===== config.mk =====
export PLATFORM = asap7
export DESIGN_NAME = cory_ser2
export DESIGN_NICKNAME = d
export VERILOG_FILES = /design/src/rtl/cory_ser2_pkg.sv /design/src/rtl/cory_ser2.sv
export SDC_FILE = /design/constraint.sdc
export NUM_CORES = 1
export LEC_CHECK = 0
export CAP_MARGIN = 20
export CORE_MARGIN = 1.2
export CORE_UTILIZATION = 50
export CORNER = WC
export CTS_BUF_LIST = BUFx16f_ASAP7_75t_R
export DETAILED_ROUTE_END_ITERATION = 8
export DONT_BUFFER_PORTS = 1
export GPL_ROUTABILITY_DRIVEN = 0
export PLACE_DENSITY = 0.71
export SYNTH_ARGS = -nofsm -noshare
export SYNTH_HDL_FRONTEND = slang
export SYNTH_SLANG_ARGS = --single-unit

===== constraint.sdc =====
# times in ps, capacitances in fF
create_clock -name clk -period 818 [get_ports clk]
set_input_delay 40.9 -clock clk [delete_from_list [all_inputs] [get_ports clk]]
set_output_delay 40.9 -clock clk [all_outputs]
set_load 0.5 [all_outputs]

===== src/rtl/cory_ser2_pkg.sv =====
// Shared definitions for the cory_ser2 width-halving serializer.
package cory_ser2_pkg;

  localparam int CORY_SER2_N = 16;

  typedef enum logic [1:0] {
    CORY_SER2_EMPTY = 2'd0,
    CORY_SER2_LO    = 2'd1,
    CORY_SER2_HI    = 2'd2
  } cory_ser2_state_e;

  // Only LO and HI present a beat; the unreachable 2'd3 counts as empty.
  function automatic logic cory_ser2_busy(cory_ser2_state_e s);
    return (s == CORY_SER2_LO) || (s == CORY_SER2_HI);
  endfunction

endpackage


===== src/rtl/cory_ser2.sv =====
// Width-halving serializer: one Z=2N word in, low half then high half out.
// Optional o_z_last port under CORY_SER2_LAST_EN; simulation monitor under SIM with CORY_MON.
module cory_ser2
  import cory_ser2_pkg::*;
#(
  parameter int N = CORY_SER2_N,
  parameter int Z = 2 * N
) (
  input  logic         clk,
  input  logic         reset_n,
  input  logic         i_a_v,
  input  logic [Z-1:0] i_a_d,
  output logic         o_a_r,
  output logic         o_z_v,
  output logic [N-1:0] o_z_d,
  input  logic         i_z_r
`ifdef CORY_SER2_LAST_EN
  ,
  output logic         o_z_last
`endif
);

  if (Z != 2 * N) begin : g_bad_width
    $error("cory_ser2: Z must equal 2*N");
  end

  cory_ser2_state_e state;
  logic [Z-1:0]     word;

  always_ff @(posedge clk or negedge reset_n) begin
    if (!reset_n) begin
      state <= CORY_SER2_EMPTY;
      word  <= '0;
    end else begin
      case (state)
        CORY_SER2_LO: begin
          if (i_z_r) state <= CORY_SER2_HI;
        end
        CORY_SER2_HI: begin
          if (i_z_r) begin
            if (i_a_v) begin
              word  <= i_a_d;
              state <= CORY_SER2_LO;
            end else begin
              state <= CORY_SER2_EMPTY;
            end
          end
        end
        default: begin
          if (i_a_v) begin
            word  <= i_a_d;
            state <= CORY_SER2_LO;
          end else begin
            state <= CORY_SER2_EMPTY;
          end
        end
      endcase
    end
  end

  // Ready leaks i_z_r only in HI, so a new word can follow the high beat without a bubble.
  assign o_a_r = !cory_ser2_busy(state) || ((state == CORY_SER2_HI) && i_z_r);
  assign o_z_v = cory_ser2_busy(state);

  always_comb begin
    o_z_d = word[N-1:0];
    if (state == CORY_SER2_HI) o_z_d = word[Z-1:N];
  end

`ifdef CORY_SER2_LAST_EN
  assign o_z_last = (state == CORY_SER2_HI);
`endif

`ifdef SIM
`ifdef CORY_MON
  cory_monitor #(.W(N)) u_mon (
    .clk    (clk),
    .reset_n(reset_n),
    .valid  (o_z_v),
    .ready  (i_z_r),
    .data   (o_z_d)
  );
`endif
`endif

endmodule


==> results.md, run 1 <==
* M3 Use GR at ~15%
* Crit path capture: o_z_d[6]
* Power per cell area at 7580 nW/um2
* Max-slew violations at 0
* Post-CTS setup buffer count at 0
* Fin Setup TNS at 0 ps
* Num CTS Buffers at 5
* Hpwl dp at 522 um
* Max FO, Critical Path at 79
* Share of cells above drive strength 1 at roughly 23%
* Commonest cells after routing, fill and taps aside: OA21x2 (50), INVx1 (36), DFFASRHQNx1 (34), TIEHIx1 (34)
* Clock slew at reported path FFs at 14 ps
* Vias in the first global route at 2,374
* Outcome: complete, no violations
* Drt total wl at between 800 and 900 um
* Achievable Freq at between 1.5 and 2 GHz
* # rows at 30
* Worst setup path start: state[0]
* Adder-cell share of the synthesized area at 0%
* Simple-gate share of the synthesized area at about 17%
* Root buffer cell: BUFx16f
* Min-delay worst type: in -> reg
* Kind of end point of the critical path: output port
* M2 global-route usage at a little under a fifth
* Largest net degree at the start of global routing at 80
* Worst EP arrival at between 400 and 500 ps
* DR vias at around 2,600
* Sequential cell area fraction in the yosys report at between 30% and 40%
* Port buffer count at 0
* CTS tree: done
* Synth-to-Final Area Change at 6.89%
* Sink Count at 34
* Reg2reg setup slack at about 360 ps
* Synthesized flop and latch total at 34
* Vias per cell at roughly 7.6
* Area of the die at 117 um2
* Total track usage at ~8.5%
* Max-cap check violation count at 0
* ANT cells at 0
* Netlist Area Pre-Place at between 30 and 40 um2
* Worst slew pin tran at roughly 240 ps
* Netlist cell types at 19
* Reg-to-reg critical path endpoint: word[23]
* Cells after Synth at ~270
* Routed len/inst at around 2.3 um
* Crit Path Category: reg -> out
* First-pass GRT wire length at ~1.2 mm
* Synth Warn # at 1
* Final layout net count at 323
* GRT Residual Overflow at 0
* Setup Skew at approximately 2.2 ps
* Maximum clock path buffer count at 2
* Tcrit/Tclk final at a little under two thirds
* Worst Reg-to-Reg Cells at 4
* Die Y at 10.8 um
* Worst R2R Start: state[0]
* Xor and xnor area share after synthesis at 0%
* Crit start category: register
* Hold Violations, Final at 0
* Most common library cell in the layout ignoring fill and taps: OA21x2
* Unrepaired setup endpoints after global routing: no
* Static Leak at around 330 nW
* Final Util at between 50 and 60%
* ANT nets after route at 0
* IO Count at 54
* # H-tree levels at 2
* Starting density of the core at between 50% and 60%
* Final setup fails at 0
* Total iterations of the first detailed-routing run at 4
* # DRC at 0
* Worst slew margin at between 20% and 30%
* Final min period at a little over 500 ps
* Gr busiest metal: M2
* Peak VDD IR at approximately 2.1 mV
* Syn_area_per_cell at roughly 0.13 um2
* Die W at about 11 um
* WP data required at approximately 780 ps
* Worst-Skew Late Latency at 54 ps
* Core Footprint at just under 70 um2
* Complex-gate fraction of the synthesized area at 33.2%
* Largest family of logic cells by synthesized area: compound AO/OA/AOI/OAI gates
* Power Total at roughly 0.29 mW
* GR Util M4 at around 3.6%
* Iter 0 DRT Violations at 106
[state kept, by name, indices dropped and copies added, names as in the netlist]
name   count
state      2
word      32
[cells by family (layout without fill, tap and decap cells)]
group / Yosys count / in the layout
other: 1 / 34
and+or+nand+nor: 70 / 70
DFF: 34 / 34
buffers and inverters: 62 / 48
AOI/OAI and AO/OA: 102 / 102
[Yosys cell counts (all sizes together)]
| cell | count | share of area, % |
|---|---|---|
| INV | 36 | 4.6 |
| OAI21 | 1 | 0.33 |
| NOR2 | 32 | 7.9 |
| AO31 | 1 | 0.66 |
| AO221 | 32 | 13 |
| OA211 | 2 | 0.66 |
| DFFASRHQN | 34 | 36 |
| OA21 | 50 | 14 |
| NAND2 | 5 | 1.4 |
| BUF | 26 | 8.1 |
| AND3 | 32 | 7.9 |
| OR3 | 1 | 0.25 |
| AO21 | 16 | 4.0 |
| TIEHI | 1 | 0.12 |
[critical path, stage by stage, from the launching register on]
cell	delay [ps]
DFFASRHQNx1	132
BUFx5	111
NAND2x2	107
OA21x2	57
[power breakdown]
group	total [mW]	internal [mW]	switching (mW)	leakage, nW
registers	0.0867	0.0705	0.0161	82.6
logic	0.150	0.0778	0.0717	211
clock network	0.0501	0.0335	0.0165	37.1
total	0.287	0.182	0.104	330
[how the worst min path moves through the flow]
stage | endpoint | from | slack, ps | cells after the start
3_3_place_gp | word[16] | reset_n | 14 | 0
5_1_grt | word[2] | i_a_d[2] | 0.6 | 1
4_1_cts | word[13] | i_a_d[13] | 1 | 1
6_report | word[2] | i_a_d[2] | 2 | 1
2_1_floorplan | state[0] | reset_n | 13 | 0
3_5_place_dp | word[16] | reset_n | 14 | 0
[timing repair]
action / 4_1_cts / 5_1_grt
resized for setup: 0 / 0
hold buffers: 1 / 1
hold endpoints to repair: 34 / 1
[area by class of cell]
class	count	area (um2)
clock inverters	3	0.160
fillers	361	29.6
clock buffers	5	1.60
flip-flops and latches	34	12.9
inverters	36	1.63
well taps	60	1.75
repair buffers	4	0.335
tie cells	34	1.49
multi-input cells	172	17.9
[metal layers]
| metal | share of wire (%) | vias up | wire (um) |
|---|---|---|---|
| M1 | - | 947 | - |
| M2 | 35 | 1451 | 278 |
| M3 | 45 | 195 | 359 |
| M4 | 12 | 42 | 100 |
| M5 | 7.7 | 0 | 62 |
| M6 | 0 | 0 | 0 |
| M7 | 0 | - | 0 |
[metrics by stage]
| step | hold slack, ps | cell area [um2] | instances | setup WS [ps] |
|---|---|---|---|---|
| floorplan | 12.7 | 36.8 | 302 | 495 |
| global placement | 13.6 | 35.9 | 338 | 367 |
| detailed placement | 13.7 | 35.9 | 338 | 357 |
| CTS | 1.16 | 37.7 | 347 | 295 |
| global route | 0.571 | 37.8 | 348 | 280 |
| finish | 1.78 | 37.8 | 348 | 299 |
(Power assumes the default switching activity.)
==> run 2: changes to the inputs <==
Clock period 818 ps to 520 ps, I/O delays scaled along.
==> run 2 against run 1 <==
  * Sequential power grew 58%
  * Power grew 59%
  * Clock power up 58%
  * Die area unchanged
  * Via count is 9.4% higher
  * Clock skew grew 1.4 ps
  * Combinational power is 60% higher
  * Sequential share of layout area fell by 2.1 points
  * First-iteration DRC count shrank 4.7%
  * Worst setup slack worse by 200 ps
  * Register-to-register slack worse by 250 ps
  * Critical path type unchanged
==> results.md, run 2 (same netlist as run 1, synthesis figures left out) <==
* Worst slew margin at 25.4% (+1.8 points)
* Min-delay worst type: in -> reg
* Final Util at 59.8% (+3.7 points)
* Vias per cell at 7.55 (-0.33%)
* Final min period at about 420 ps
* Area of placed instances at 36.0 um2 (+0.37%)
* Clock slew at reported path FFs at 15 ps (about the same)
* Max FO, Critical Path at 36 (-54%)
* Max-slew violations at 0 (unchanged)
* # H-tree levels at 2 (unchanged)
* Hpwl dp at 538 um (+3.0%)
* Synth-to-Final Area Change at 13.9%
* Maximum clock path buffer count at 2 (unchanged)
* Crit-path slowest cell: DFFASRHQNx1
* Crit start category: register
* Critical path's top delay family: flip-flops
* Unrepaired setup endpoints after global routing: no
* Die Y at 10.8 um (unchanged)
* Port buffer count at 0 (unchanged)
* Post-CTS setup buffer count at 0 (unchanged)
* Tcrit/Tclk final at 81.1%
* Fin area at 40.3 um2 (+6.5%)
* M3 wire len at 410 um (+14%)
* Biggest registers after layout: word x32, state x2
* Clock power frac at 17.3% (-0.2 points)
* Die W at 10.8 um (unchanged)
* Worst slew pin tran at 239 ps (-5.76 ps)
* # rows at 30 (unchanged)
* Power Total at 0.457 mW (+59%)
* Starting density of the core at 52.5% (unchanged)
* Most common library cell in the layout ignoring fill and taps: OA21x2
* Hold Violations, Final at 0 (unchanged)
* M4 Routed Length at 110 um (+10%)
* Non-Filler Instances at 382 (+9.8%)
* Share of cells above drive strength 1 at 31.1% (+8.1 points)
* Power per cell area at 11,300 nW/um2 (+50%)
* Max-cap check violation count at 0 (unchanged)
* Root buffer cell: BUFx16f
* Achievable Freq at 2.37 GHz
* Peak VDD IR at 3.31 mV (+59%)
* Num CTS Buffers at 5 (unchanged)
* M2 Routed Length at 303 um (+9.0%)
* Outcome: complete, no violations
* Max reg flops at 32 (unchanged)
* First-pass GRT wire length at 1.31 mm (+6.1%)
* CTS tree: done
* Setup Skew at 3.63 ps (+1.45 ps)
* Routed len/inst at 2.27 um (-1.3%)
* IO Count at 54 (unchanged)
* Total track usage at 9.11% (+0.57 points)
* Post-cts resize count at 0 (unchanged)
* Commonest cells after routing, fill and taps aside: OA21x2 (50), INVx1 (36), BUFx2 (36)
* Core Footprint at 67.4 um2 (unchanged)
* DR vias at 2,883 (+9.4%)
* WP data required at 494 ps (-283 ps)
* Biggest register: word
* Crit path buf inv count at 1 (unchanged)
* Inst Count DP at 340 (+0.59%)
* Largest net degree at the start of global routing at 37 (-54%)
* ANT cells at 0 (unchanged)
* P_int at 0.288 mW (+59%)
* Sink Count at 34 (unchanged)
* Vias in the first global route at 2,621 (+10%)
* Static Leak at 362 nW (+9.6%)
* Crit Path Category: reg -> out
* Iter 0 DRT Violations at 101 (-4.7%)
* Total iterations of the first detailed-routing run at 4 (unchanged)
* Switch share at 36.7% (+0.33 points)
* Cell breakdown of the critical path: BUFx3 -> AO21x1 -> OA21x2
* Comb power frac at 52.6% (+0.4 points)
* Final layout net count at 357 (+11%)
* ANT nets after route at 0 (unchanged)
* CP max stage delay at 126 ps (-7 ps)
* GRT Residual Overflow at 0 (unchanged)
* Final setup fails at 0 (unchanged)
* Worst EP arrival at 396 ps (-82 ps)
* Area of the die at 117 um2 (unchanged)
* Part of the power in registers at 30.0% (-0.3 points)
* Switching power total at 0.168 mW (+61%)
* Worst-Skew Late Latency at 55 ps (about the same)
* Fin Setup TNS at 0 ps (unchanged)
* # DRC at 0 (unchanged)
* Kind of end point of the critical path: output port
* Drt total wl at 868 um (+8.4%)
==> run 2: cell types whose count changed in the layout (fill, tap and decap cells not counted) <==
cell,previous run,this run
BUFx2,3,36
BUFx3,0,2
BUFx5,1,0
==> run 2: power groups by stage <==
stage / Clock, mW / Sequential (mW) / Combinational (mW)
floorplan: 0 / 0.132 / 0.237
global placement: 0 / 0.137 / 0.232
detailed placement: 0 / 0.137 / 0.235
CTS: 0.0793 / 0.137 / 0.240
global route: 0.0819 / 0.139 / 0.253
finish: 0.0791 / 0.137 / 0.240
==> run 2: timing repair <==
| action | 4_1_cts | 5_1_grt |
|---|---|---|
| hold endpoints to repair | 67 | 0 |
| hold buffers | 34 | 0 |
| endpoints found under the setup margin | 0 | 0 |
==> run 2: final timing paths <==
kind / slack [ps] / start / cells after the start / end
worst max-delay path: 98 / state[0] / 3 / o_z_d[9]
worst min-delay path: 13 / i_a_d[12] / 2 / word[12]
worst max register to register: 112 / state[0] / 4 / word[5]
worst min register to register: 120 / word[13] / 2 / word[13]
max in group asynchronous: 452 / reset_n / 1 / word[24]
min in group asynchronous: 23 / reset_n / 1 / state[1]
==> run 2: through the flow <==
step | setup slack (ps) | hold WS [ps]
floorplan | 197 | -2.25
global placement | 130 | -0.787
detailed placement | 124 | -1.25
CTS | 106 | 12.0
global route | 89.8 | 10.9
finish | 98.1 | 12.5
==> run 2: per-layer routing <==
metal,vias up,track usage (%),share of wire (%)
M4,37,2.76,13
M1,1015,-,-
M3,211,17.7,47
M5,0,3.05,5.1
M6,0,0,0
M2,1620,21.0,35
M7,-,0,0
==> run 2: cell type report <==
type	count	area, um2
Tap cell	60	1.75
Inverter	36	1.63
Clock inverter	3	0.160
Clock buffer	5	1.60
Sequential cell	34	12.9
Multi-Input combinational cell	172	17.9
Fill cell	390	27.1
Tie cell	34	1.49
Timing Repair Buffer	38	2.80
==> run 3: changes to the inputs <==
Settings changed: PLACE_DENSITY 0.71 to 0.73.
Clock period 520 ps to 340 ps, I/O delays scaled along.
==> run 3 against run 2 <==
  * The run now ends with negative setup slack unresolved
  * Largest cell class unchanged
  * Register-to-register slack got worse by 120 ps
  * Worst setup slack got worse by 110 ps
  * Power grew 70%
  * Critical endpoint is now o_z_d[13]
  * Flip-flop and latch count did not move
  * Cell count up 7.3%
  * Clock power up 53%
  * Sequential share of layout area down 2.8 points
==> results.md, run 3 (same netlist as run 1, synthesis figures left out) <==
* Hold path cells at 2 (unchanged)
* Vias per cell at 7.21 (-4.4%)
* Clock power frac at 15.6% (-1.7 points)
* # rows at 30 (unchanged)
* Worst Reg-to-Reg Cells at 6 (+2)
* Num CTS Buffers at 5 (unchanged)
* Switch share at 35.2% (-1.6 points)
* Reg2reg setup slack at -7 ps (-119 ps)
* ANT cells at 0 (unchanged)
* Commonest cells after routing, fill and taps aside: OA21x2 (50), BUFx2 (46), INVx1 (36)
* Worst Hold Launch: i_a_d[1]
* Final setup fails at 16 (+16)
* GRT Residual Overflow at 0 (unchanged)
* Worst EP arrival at 330 ps (-65 ps)
* CP max stage delay at 102 ps (-24 ps)
* Final min period at roughly 350 ps
* Hpwl dp at 570 um (+6.0%)
* Drt total wl at 878 um (+1.2%)
* Hold Violations, Final at 0 (unchanged)
* Most common library cell in the layout ignoring fill and taps: OA21x2
* Cell breakdown of the critical path: BUFx6f -> BUFx12f -> NAND2x2 -> BUFx6f -> OA21x2
* Routed len/inst at 2.14 um (-5.8%)
* Clock slew at reported path FFs at 15 ps (about the same)
* Min-delay worst type: in -> reg
* Worst-Skew Late Latency at 55 ps (about the same)
* Worst slew margin at 25.5% (+0.10 points)
* Synth-to-Final Area Change at 24.6%
* Vias in the first global route at 2,731 (+4.2%)
* Crit Path Category: reg -> out
* Comb power frac at 57.8% (+5.2 points)
* Area of the die at 117 um2 (unchanged)
* ANT nets after route at 0 (unchanged)
* Total iterations of the first detailed-routing run at 4 (unchanged)
* Final layout net count at 385 (+7.8%)
* Power Total at 0.778 mW (+70%)
* Max-cap check violation count at 0 (unchanged)
* Outcome: finished, violations left
* Share of cells above drive strength 1 at 36.6% (+5.5 points)
* # H-tree levels at 2 (unchanged)
* Die Y at 10.8 um (unchanged)
* Max reg flops at 32 (unchanged)
* Sink Count at 34 (unchanged)
* Biggest registers after layout: word x32, state x2
* Crit start category: register
* Peak VDD IR at 5.10 mV (+54%)
* Max FO, Critical Path at 8 (-78%)
* Fin Setup TNS at -72.3 ps (-72.3 ps)
* Failing checks: negative setup slack
* Biggest register: word
* Largest net degree at the start of global routing at 37 (unchanged)
* Port buffer count at 0 (unchanged)
* Maximum clock path buffer count at 2 (unchanged)
* WP data required at 323 ps (-171 ps)
* Reg-to-reg critical path endpoint: word[11]
* Crit-path slowest cell: DFFASRHQNx1
* IO Count at 54 (unchanged)
* Part of the power in registers at 26.7% (-3.3 points)
* Static Leak at 441 nW (+22%)
* Worst hold slack at 3.27 ps (-9.27 ps)
* Power per cell area at 17,700 nW/um2 (+56%)
* Crit path top cell by count: BUFx6f
* Iter 0 DRT Violations at 131 (+30%)
* Setup Skew at 2.91 ps (-0.719 ps)
* First-pass GRT wire length at 1.38 mm (+4.9%)
* Core Footprint at 67.4 um2 (unchanged)
* Worst slew pin tran at 238 ps (-0.334 ps)
* CTS tree: done
* Starting density of the core at 52.5% (unchanged)
* Hold Path End: word[1]
* Total track usage at 9.53% (+0.42 points)
* Worst slack at placement at -2.34 ps (-126 ps)
* Switching power total at 0.274 mW (+63%)
* Kind of end point of the critical path: output port
* P_int at 0.504 mW (+75%)
* Achievable Freq at roughly 2.9 GHz
* Die W at 10.8 um (unchanged)
* Final setup margin at -7.46 ps (-106 ps)
* Tcrit/Tclk final at 102%
* # DRC at 0 (unchanged)
* Unrepaired setup endpoints after global routing: yes
* Worst R2R Start: state[0]
* Max-slew violations at 0 (unchanged)
* Root buffer cell: BUFx16f
* DR vias at 2,958 (+2.6%)
[run 3: cell count changes in the layout (fill, tap and decap cells not counted)]
cell,delta
BUFx4f,+3
BUFx2,+10
BUFx3,+1
BUFx12f,+5
BUFx6f,+9
[run 3: metrics by stage]
stage	util [%]	instances	instance area (um2)
5_1_grt	65.4	410	44.0
6_report	65.4	410	44.0
2_1_floorplan	-	302	36.8
3_5_place_dp	56.1	355	37.8
3_3_place_gp	56.1	355	37.8
4_1_cts	65.1	409	43.9
[run 3: final cells by class]
cell class / count / area, um2
clock buffers: 5 / 1.60
flip-flops and latches: 34 / 12.9
repair buffers: 66 / 6.59
clock inverters: 3 / 0.160
fillers: 350 / 23.3
multi-input cells: 172 / 17.9
inverters: 36 / 1.63
tie cells: 34 / 1.49
well taps: 60 / 1.75
[run 3: worst max-delay path: cells and delay by family (launching register included)]
| family | cells | cell delay, ps |
|---|---|---|
| compound gates | 1 | 34 |
| buf+inv | 3 | 110 |
| flops | 1 | 102 |
| simple gates | 1 | 26 |
[run 3: what timing repair did]
item                                    in CTS  in global routing
endpoints found under the setup margin      24                 49
hold endpoints to repair                    67                  0
setup buffers                               11                  1
gates cloned                                 2                  0
hold buffers                                34                  0
gates resized for setup                     15                  5
pin swaps                                    4                  3
[run 3: layer usage]
| layer | global-route usage [%] | up-vias | wire [um] |
|---|---|---|---|
| M7 | 0 | - | 0 |
| M6 | 0 | 0 | 0 |
| M5 | 3.75 | 0 | 58 |
| M4 | 3.05 | 51 | 121 |
| M3 | 18.7 | 263 | 411 |
| M2 | 21.0 | 1573 | 286 |
| M1 | - | 1071 | - |
[run 3: how the worst max path moves through the flow]
stage | from | to | slack, ps | cells past startpoint
after global routing | state[0] | o_z_d[3] | -16 | 5
after detailed placement | state[0] | word[4] | -2 | 4
after CTS | state[0] | o_z_d[3] | -5 | 5
after floorplan | state[1] | word[0] | 17 | 6
after global placement | state[0] | word[22] | 5 | 4
final | state[0] | o_z_d[13] | -7 | 5
[run 3: power by group through the flow]
stage | clock (mW) | combinational (mW) | sequential, mW
6_report | 0.121 | 0.450 | 0.208
5_1_grt | 0.125 | 0.472 | 0.210
4_1_cts | 0.121 | 0.445 | 0.207
3_5_place_dp | 0 | 0.393 | 0.207
3_3_place_gp | 0 | 0.388 | 0.207
2_1_floorplan | 0 | 0.362 | 0.202
